--- src/rtl/booth_seq_mult_ctrl.sv ---
// Iterative radix-2 Booth signed multiplier controller.
// Accepts one operand pair per valid/ready handshake and runs one Booth
// add/subtract-and-shift step per clock for WIDTH clocks through a single
// step datapath. The 2*WIDTH-bit product is then held until the consumer
// takes it.
module booth_seq_mult_ctrl #(
  parameter int WIDTH = 4,
  parameter int CNT_W = $clog2(WIDTH + 1)
) (
  input  logic                      clk,
  input  logic                      rst,
  input  logic                      in_valid,
  output logic                      in_ready,
  input  logic signed [WIDTH-1:0]   M,
  input  logic signed [WIDTH-1:0]   Q,
  output logic                      out_valid,
  input  logic                      out_ready,
  output logic signed [2*WIDTH-1:0] Z,
  output logic                      busy
);

  // The accumulator and multiplicand carry one guard bit, so that
  // M = -2^(WIDTH-1) can be negated without overflow.
  localparam int AW = WIDTH + 1;

  typedef enum logic [1:0] {
    IDLE = 2'd0,
    RUN  = 2'd1,
    DONE = 2'd2
  } state_t;

  state_t state;
  state_t state_nxt;

  logic signed [AW-1:0]   a_reg;
  logic        [AW-1:0]   q_reg;
  logic signed [AW-1:0]   m_reg;
  logic        [CNT_W-1:0] cnt;
  logic signed [2*WIDTH-1:0] z_reg;
  logic signed [2*AW-1:0] step;
  logic                   last_step;

  // One Booth step. The pair {A', Qreg} is shifted right arithmetically.
  // The result is returned as {A_next, Qreg_next}.
  function automatic logic signed [2*AW-1:0] booth_step(
    input logic signed [AW-1:0] a,
    input logic        [AW-1:0] q,
    input logic signed [AW-1:0] m
  );
    logic signed [AW-1:0]   a_n;
    logic signed [2*AW-1:0] pair;
    case (q[1:0])
      2'b01:   a_n = a + m;
      2'b10:   a_n = a - m;
      default: a_n = a;
    endcase
    pair = {a_n, q};
    return pair >>> 1;
  endfunction

  assign step      = booth_step(a_reg, q_reg, m_reg);
  assign last_step = (cnt == CNT_W'(1));

  // State register
  always_ff @(posedge clk or posedge rst) begin
    if (rst) begin
      state <= IDLE;
    end else begin
      state <= state_nxt;
    end
  end

  // Next-state logic: accept in IDLE, count steps in RUN, hand off in DONE
  always_comb begin
    state_nxt = state;
    case (state)
      IDLE:    if (in_valid)  state_nxt = RUN;
      RUN:     if (last_step) state_nxt = DONE;
      DONE:    if (out_ready) state_nxt = IDLE;
      default: state_nxt = IDLE;
    endcase
  end

  // Step datapath: load operands on accept, iterate in RUN, and latch the
  // product on the last step. The product is kept afterwards so that Z
  // stays stable through DONE and IDLE.
  always_ff @(posedge clk or posedge rst) begin
    if (rst) begin
      a_reg <= '0;
      q_reg <= '0;
      m_reg <= '0;
      cnt   <= '0;
      z_reg <= '0;
    end else begin
      case (state)
        IDLE: begin
          if (in_valid) begin
            m_reg <= {M[WIDTH-1], M};
            a_reg <= '0;
            q_reg <= {Q, 1'b0};
            cnt   <= CNT_W'(WIDTH);
          end
        end
        RUN: begin
          a_reg <= step[2*AW-1:AW];
          q_reg <= step[AW-1:0];
          cnt   <= cnt - CNT_W'(1);
          // {A_next[WIDTH-1:0], Qreg_next[WIDTH:1]} is the contiguous slice [2*WIDTH:1]
          if (last_step) z_reg <= step[2*WIDTH:1];
        end
        default: ;
      endcase
    end
  end

  assign in_ready  = (state == IDLE);
  assign out_valid = (state == DONE);
  assign busy      = (state == RUN) || (state == DONE);
  assign Z         = z_reg;

endmodule

--- config.mk ---
export PLATFORM = ihp-sg13g2
export DESIGN_NAME = booth_seq_mult_ctrl
export DESIGN_NICKNAME = d
export VERILOG_FILES = /design/src/rtl/booth_seq_mult_ctrl.sv
export SDC_FILE = /design/constraint.sdc
export NUM_CORES = 1
export LEC_CHECK = 0
export BUFFER_PORTS_ARGS = -buffer_cell sg13g2_buf_2
export CORE_AREA = 18 18 148 87
export CTS_BUF_LIST = sg13g2_buf_4 sg13g2_buf_8
export DETAILED_ROUTE_END_ITERATION = 10
export DIE_AREA = 0 0 166 105
export HOLD_SLACK_MARGIN = 0.1
export MAX_ROUTING_LAYER = Metal4
export SYNTH_ARGS = -nofsm -noshare
export SYNTH_HDL_FRONTEND = slang
export SYNTH_SLANG_ARGS = --single-unit
--- constraint.sdc ---
create_clock -name clk -period 1.5 [get_ports clk]
set_clock_uncertainty 0.15 [all_clocks]
set_input_delay 0.15 -clock clk [delete_from_list [all_inputs] [get_ports clk]]
set_output_delay 0.15 -clock clk [all_outputs]
set_load 0.005 [all_outputs]
==> impl_metrics.ini, run 1 <==
[status]
outcome = finished, final reports clean

[yosys]
synthDominantCellAreaShare_pct = 44.4
synth_flop_cell = dfrbpq_1
syn-instance-count = 188
synth_nets = 200
postSynthAreaPerCell_um2 = 15.3
ys_seq_elements = 26
yosys.area.top_type = dfrbpq_1
yosysMostFrequentCell = dfrbpq_1
netlist_top_cells_area = dfrbpq_1, o21ai_1, nand2_1, a22oi_1, mux2_1
synth_common_cells = dfrbpq_1, o21ai_1, nand2_1
ys_seq_area_share_pct = 44.4
yosys_warnings = 1
syn-cell-area_um2 = 2870
synth_cell_type_count = 30

[routing]
wirelength_um = 5750
final_antenna_net_count = 0
drt_iter0_markers = 91
num_vias = 1499
vias_per_cell = 6.04
drc = 0
avgRoutedWirePerCell_um = 23.2
drt-pass1-iter-count = 4

[placement]
port_buffers = 22
dp_hpwl_um = 4510
dpl_cell_area_um2 = 3100
pre_cts_slack_ns = 0.000266
gp_congestion = 0.573

[cts]
cts_root_buf = buf_4
clkSinkCount = 26
clk_pin_slew_worst_paths_ns = 0.06
cts_tree = built
numCtsBuffers = 5
clock_latency_ns = 0.20
cts.path.max_buffers = 2
htreeDepth = 2

[setup_path]
worst_path_max_delay_cell = dfrbpq_2
r2r_start = q_reg[0]
critPathKind = reg -> reg
cp_cell_sequence = nand2b_2, mux2_1, a221oi_1, and2_1, or2_2, a21o_1, nand4_1
path_buf_inv = 0
critPathArrivalTime_ns = 1.35
cp-end-kind = flop
r2r-end = Z[6]
cp.required_ns = 1.41
r2r_slack_ns = 0.06
crit_fanout = 7
worst_setup_path_start_kind = flop
r2r_cells = 7
crit_family = simple AND/OR/NAND/NOR gates
cp_slowest_stage_delay_ns = 0.21

[grt]
grt_pass1_vias = 1536
grt_max_degree = 9
grtUsageTotal_pct = 6.51
antenna_found_initial = 0
grt_overflow = 0
grt_pass1_wl_um = 9260

[finish]
final_area_um2 = 3430
diodes = 0
areaGrowthSynthToFinish_pct = 19.4
multi_input_area_um2 = 1390
largest_reg_flops = 8
nFillCells = 573
seqCellArea_um2 = 1280
final_layout_size_suffix_gt1_share_pct = 17.7
nets = 260

[sta]
slew_viol_final = 0
fmax_mhz = 695
finalSetupViolCount = 0
min_period_ns = 1.44
worstMarginPinSlew_ns = 0.208
hold_violations = 0
worst_slack_ns = 0.0610
drv_fanout = 0
max-slew-margin-rel_pct = 91.7
period_share_pct = 95.9

[die]
start_util_pct = 32.6
rows = 18
die_w_um = 166
die_area_um2 = 17400
num_io_pins = 23
taps = 0
die_h_um = 105
core_area_um2 = 8820

[power]
vdd_drop_max_mv = 13.2
leakage_nw = 352
power_density_nw_per_um2 = 974

[run]
maxCapViolCount = 0

[hold_path]
hold_end = Z[4]
hp-class = reg -> reg
holdPathStages = 2
worstHoldStart = Z[4]
stage by stage:
stage                     cells  power [mW]  TNS [ns]  hold slack [ns]  utilization [%]
after detailed placement    224        2.97         0            0.132             35.2
after global placement      224        2.95         0            0.122             35.2
after floorplan             188        2.62         0           0.0818                -
final                       248        3.34         0            0.139             38.9
after CTS                   241        3.27         0            0.146             38.0
after global routing        248        3.59  -0.00411            0.158             38.9
timing repair:
action                     4_1_cts  5_1_grt
setup buffers                    0        7
hold buffers                    10        0
setup endpoints to repair        0        6
resized for setup                0       10
hold endpoints to repair        10        0
per-layer routing:
metal / global-route usage [%] / routed length (µm)
Metal5: - / 0
Metal4: 0 / 33
Metal3: 9.13 / 3050
Metal2: 9.36 / 2670
worst max path at each step:
stage | startpoint | to | depth (start not counted)
final | q_reg[0] | Z[6] | 7
after floorplan | q_reg[1] | Z[5] | 7
after CTS | q_reg[1] | Z[6] | 7
after global routing | q_reg[1] | Z[5] | 7
after detailed placement | q_reg[1] | Z[6] | 7
after global placement | m_reg[1] | Z[6] | 8
where the power goes:
group          switching, mW  internal [mW]  total, mW
logic                  0.783          0.679       1.46
registers              0.199           1.39       1.59
clock network          0.158          0.128      0.286
cell families after synthesis:
group / after synthesis / synth area share, %
DFF: 26 / 44.4
and+or+nand+nor: 74 / 23.0
buffers and inverters: 25 / 7.77
AOI/OAI and AO/OA: 51 / 17.9
muxes: 7 / 4.42
xor gates and xnor gates: 5 / 2.53
worst min-delay path, delay by kind of cell, from the launching register on:
family	cells	cell delay, ns
flip-flops	1	0.18
AO/OA/AOI/OAI	1	0.04
AND/OR/NAND/NOR	1	0.03
area by class of cell:
class,instances,area share (%)
multi-input combinational,137,40.5
sequential,26,37.4
timing repair buffer,62,17.1
inverter,16,2.59
clock buffer,5,2.12
clock inverter,2,0.317
cell usage in the layout, fill, tap and decap left out, drive strengths merged, types with 4 or more instances in the layout:
master	netlist	layout
a21o	5	5
a21oi	7	7
a22oi	13	13
buf	9	57
dfrbpq	26	26
dlygate4sd3	0	10
inv	16	18
mux2	7	7
nand2	21	21
nor2	12	12
nor2b	5	5
nor3	11	11
nor4	4	4
o21ai	24	24
or2	5	5
xnor2	4	4
(Power assumes the default switching activity.)
==> run 2: changes to the inputs <==
--- a/config.mk
+++ b/config.mk
@@ -6,10 +6,10 @@
 export NUM_CORES = 1
 export LEC_CHECK = 0
 export BUFFER_PORTS_ARGS = -buffer_cell sg13g2_buf_2
-export CORE_AREA = 18 18 148 87
+export CORE_AREA = 18 18 110 113
 export CTS_BUF_LIST = sg13g2_buf_4 sg13g2_buf_8
 export DETAILED_ROUTE_END_ITERATION = 10
-export DIE_AREA = 0 0 166 105
+export DIE_AREA = 0 0 128 131
 export HOLD_SLACK_MARGIN = 0.1
 export MAX_ROUTING_LAYER = Metal4
 export SYNTH_ARGS = -nofsm -noshare
==> run 2 against run 1 <==
Against the previous run: sequential cell count is the same; clock-buffer cell count did not move; sequential share of layout area grew 0.58 points; register-to-register slack about the same; design area shrank 2.0%; core utilization is 1.5 points higher; critical path type unchanged; largest power group unchanged; highest routed layer unchanged.
==> impl_metrics.ini, run 2 (synthesis gave the netlist of run 1 again) <==
[routing]
drt_iter0_markers = 105
wl_metal3_um = 2250
wl_metal4_um = 139
vias_per_cell = 6.10
final_antenna_net_count = 0
avgRoutedWirePerCell_um = 21.5
wl_metal2_um = 2820
drc = 0
wirelength_um = 5210
drt-pass1-iter-count = 4
num_vias = 1476

[die]
die_h_um = 131
core_area_um2 = 8320
die_area_um2 = 16800
num_io_pins = 23
start_util_pct = 34.5
rows = 24
die_w_um = 128
taps = 0

[cts]
cts_root_buf = buf_4
htreeDepth = 2
clkSinkCount = 26
clk_pin_slew_worst_paths_ns = 0.05
clock_latency_ns = 0.20
numCtsBuffers = 5
cts.path.max_buffers = 2
cts_tree = built

[sta]
fmax_mhz = 700
period_share_pct = 95.3
finalSetupViolCount = 0
max-slew-margin-rel_pct = 86.4
min_period_ns = 1.43
hold_violations = 0
worst_slack_ns = 0.0709
slew_viol_final = 0
final.setup.tns_ns = 0
worstMarginPinSlew_ns = 0.340
drv_fanout = 0

[grt]
antenna_found_initial = 0
grt_overflow = 0
grtUsageTotal_pct = 5.99
grt_pass1_wl_um = 8330
grt_max_degree = 9
grt_pass1_vias = 1461

[setup_path]
crit_fanout = 4
r2r_cells = 8
r2r-end = Z[7]
critPathKind = reg -> reg
r2r_start = q_reg[0]
cp.required_ns = 1.42
cp-end-kind = flop
r2r_slack_ns = 0.07
critPathArrivalTime_ns = 1.35
worst_setup_path_start_kind = flop

[finish]
nets = 254
areaGrowthSynthToFinish_pct = 17.1
final_area_um2 = 3360
final_cell_mix = dfrbpq_1, o21ai_1, buf_1
layout_commonest_cell = dfrbpq_1
fin_cells = 242
final_layout_size_suffix_gt1_share_pct = 15.3
diodes = 0
largest_reg_flops = 8
fin_util_pct = 40.4

[hold_path]
hold_end = Z[4]
hp-class = reg -> reg
holdPathStages = 2
worstHoldStart = Z[4]

[placement]
dpl_cell_area_um2 = 3070
dp_cells = 220
port_buffers = 22
pre_cts_slack_ns = 0.0433
gp_congestion = 0.571
dp_hpwl_um = 3980

[run]
maxCapViolCount = 0

[status]
outcome = finished, final reports clean

[power]
leakage_nw = 323
power_density_nw_per_um2 = 966
vdd_drop_max_mv = 8.83
## run 2: cell count changes in the layout (fill, tap and decap cells not counted), moves of 2 or more
| cell | change |
|---|---|
| buf_1 | -3 |
| nor3_2 | -2 |
| dfrbpq_2 | -3 |
| buf_2 | -2 |
| nor3_1 | +2 |
| dfrbpq_1 | +3 |
## run 2: layer usage
| layer | part of all wire (%) | vias to the layer above | GRT usage [%] |
|---|---|---|---|
| Metal5 | 0 | - | - |
| Metal4 | 2.7 | 0 | 0 |
| Metal3 | 43 | 33 | 6.92 |
| Metal2 | 54 | 654 | 10.8 |
| Metal1 | - | 789 | - |
## run 2: area by class of cell
class                      count  area [µm²]
timing repair buffer          56         530
clock buffer                   5        72.6
multi-input combinational    137        1390
fill                         538        4960
clock inverter                 2        10.9
inverter                      16        87.1
sequential                    26        1280
## run 2: stage by stage
stage	hold slack, ns	power, mW
CTS	0.135	3.21
floorplan	0.0818	2.62
global placement	0.121	2.91
finish	0.135	3.25
detailed placement	0.127	2.93
global route	0.154	3.49
## run 2: worst max-delay path by stage
stage	slack, ns	start	endpoint	cells past startpoint
detailed placement	0.04	q_reg[1]	a_reg[1]	7
global placement	0.07	q_reg[1]	Z[5]	7
global route	-0.02	q_reg[0]	Z[7]	8
CTS	0.03	q_reg[1]	Z[5]	7
floorplan	0.20	q_reg[1]	Z[5]	7
finish	0.07	q_reg[0]	Z[7]	8
## run 2: repair_timing
action / 4_1_cts / 5_1_grt
setup buffers: 0 / 6
endpoints found under the hold margin: 9 / 0
hold buffers: 9 / 0
gates resized for setup: 0 / 2
setup endpoints to repair: 0 / 6
## run 2: where the power goes
part / internal, mW / switching, mW / total, mW
logic: 0.650 / 0.734 / 1.38
clock network: 0.127 / 0.149 / 0.277
registers: 1.39 / 0.198 / 1.59
## run 2: critical path, stage by stage (launching register included)
cell      delay (ns)
dfrbpq_1        0.21
nand2b_2        0.14
buf_1           0.09
nor4_2          0.15
a221oi_1        0.08
a21o_1          0.14
a221oi_1        0.19
nor3_1          0.09
a21oi_1         0.07
==> run 3: changes to the inputs <==
==> constraint.sdc (replaced) <==
create_clock -name clk -period 1.6 [get_ports clk]
set_clock_uncertainty 0.15 [all_clocks]
set_input_delay 0.16 -clock clk [delete_from_list [all_inputs] [get_ports clk]]
set_output_delay 0.16 -clock clk [all_outputs]
set_load 0.005 [all_outputs]
==> run 3 against run 2 <==
Against the previous run: clock power decreased by 7%; critical path depth decreased by 1; fmax decreased by 1.2%; first-iteration DRC count decreased by 0.95%; global-route usage increased by 0.084 points; core utilization decreased by 0.81 points; sequential cell count unchanged; hold slack got worse by 0.027 ns; setup slack improved by 0.082 ns; critical endpoint is now Z[5]; sequential share of layout area increased by 0.72 points; non-clock buffer count decreased by 6.
==> impl_metrics.ini, run 3 (synthesis gave the netlist of run 1 again) <==
[status]
outcome = finished, final reports clean

[setup_path]
cp_cell_sequence = nor2b_2, xnor2_1, nor3_1, a22oi_1, mux2_1, xor2_1, o21ai_1
crit_fanout = 8
cp.required_ns = 1.52
r2r_start = q_reg[1]
critPathArrivalTime_ns = 1.37
r2r-end = Z[5]
critPathKind = reg -> reg
path_buf_inv = 0
worst_path_max_delay_cell = dfrbpq_1
worst_setup_path_start_kind = flop
r2r_slack_ns = 0.15
cp_slowest_stage_delay_ns = 0.24
cp-end-kind = flop
r2r_cells = 7
crit_family = simple AND/OR/NAND/NOR gates

[routing]
drc = 0
wl_metal2_um = 2800
avgRoutedWirePerCell_um = 21.8
vias_per_cell = 5.95
drt-pass1-iter-count = 4
wl_metal3_um = 2270
drt_iter0_markers = 104
final_antenna_net_count = 0
num_vias = 1404
wirelength_um = 5160
wl_metal4_um = 84

[sta]
max-slew-margin-rel_pct = 84.8
rsz0062_at_grt = no
period_share_pct = 90.4
worstMarginPinSlew_ns = 0.380
final.setup.tns_ns = 0
fmax_mhz = 691
slew_viol_final = 0
hold_violations = 0
worst_slack_ns = 0.153
min_period_ns = 1.45
drv_fanout = 0
hold_ws_ns = 0.108
finalSetupViolCount = 0

[finish]
nets = 248
largest_reg_flops = 8
nFillCells = 546
areaGrowthSynthToFinish_pct = 14.7
final_layout_size_suffix_gt1_share_pct = 14.4
final_cell_mix = dfrbpq_1, o21ai_1, buf_2
fin_util_pct = 39.6
layout_commonest_cell = dfrbpq_1
diodes = 0

[grt]
grt_pass1_vias = 1465
grt_pass1_wl_um = 8490
antenna_found_initial = 0
grt_max_degree = 9
grtUsageTotal_pct = 6.07
grt_overflow = 0

[hold_path]
holdPathStages = 5
worstHoldStart = Q[3]
hold_end = q_reg[4]
hp-class = in -> reg

[cts]
clkSinkCount = 26
clock_latency_ns = 0.20
clk_pin_slew_worst_paths_ns = 0.05
cts_setup_buffers = 0
cts_tree = built
htreeDepth = 2
cts_root_buf = buf_4
cts.path.max_buffers = 2
cts_resized = 0
numCtsBuffers = 5

[die]
rows = 24
num_io_pins = 23
die_w_um = 128
start_util_pct = 34.5
core_area_um2 = 8320
die_area_um2 = 16800
die_h_um = 131
taps = 0

[power]
vdd_drop_max_mv = 9.13
power_density_nw_per_um2 = 908
leakage_nw = 325
power_mw = 2.99

[placement]
pre_cts_slack_ns = 0.167
port_buffers = 22
dp_hpwl_um = 4000
gp_congestion = 0.577

[run]
maxCapViolCount = 0
[run 3: cell types whose count changed in the layout (fill, tap and decap cells not counted), sizes merged]
| cell | before | now |
|---|---|---|
| buf | 52 | 47 |
| dlygate4sd3 | 9 | 8 |
[run 3: worst max-delay path by stage]
stage,start,end,slack [ns],depth (start not counted)
2_1_floorplan,q_reg[1],Z[5],0.30,7
3_3_place_gp,q_reg[0],Z[7],0.20,7
3_5_place_dp,q_reg[1],a_reg[1],0.17,7
4_1_cts,q_reg[1],Z[5],0.17,7
5_1_grt,q_reg[1],Z[7],0.02,7
6_report,q_reg[1],Z[5],0.15,7
[run 3: through the flow]
step,cell area [µm²],cells
2_1_floorplan,2870,188
3_3_place_gp,3080,221
3_5_place_dp,3080,221
4_1_cts,3290,236
5_1_grt,3290,236
6_report,3290,236
[run 3: what timing repair did]
| action | in CTS | in global routing |
|---|---|---|
| endpoints found under the setup margin | 0 | 0 |
| endpoints found under the hold margin | 8 | 0 |
| hold buffers | 8 | 0 |
[run 3: layout make-up]
cell class	count	area, µm²	share of cell area, %
Sequential cell	26	1270	38.7
Timing Repair Buffer	50	475	14.4
Inverter	16	87.1	2.64
Clock inverter	2	10.9	0.330
Clock buffer	5	72.6	2.20
Multi-Input combinational cell	137	1380	41.7
[run 3: tightest hold or removal path: stages]
cell and delay (ns):
buf_2 0.06, a22oi_1 0.07, nor2_1 0.04, a21oi_1 0.05
o21ai_1 0.05
[run 3: where the power goes]
group | internal (mW) | switching [mW]
clock | 0.119 | 0.139
combinational | 0.586 | 0.678
sequential | 1.30 | 0.170
[run 3: layer usage]
metal,part of all wire (%),GRT usage [%],vias to the layer above
Metal1,-,-,770
Metal2,54,10.9,613
Metal3,44,7.05,21
Metal4,1.6,0,0
Metal5,0,-,-
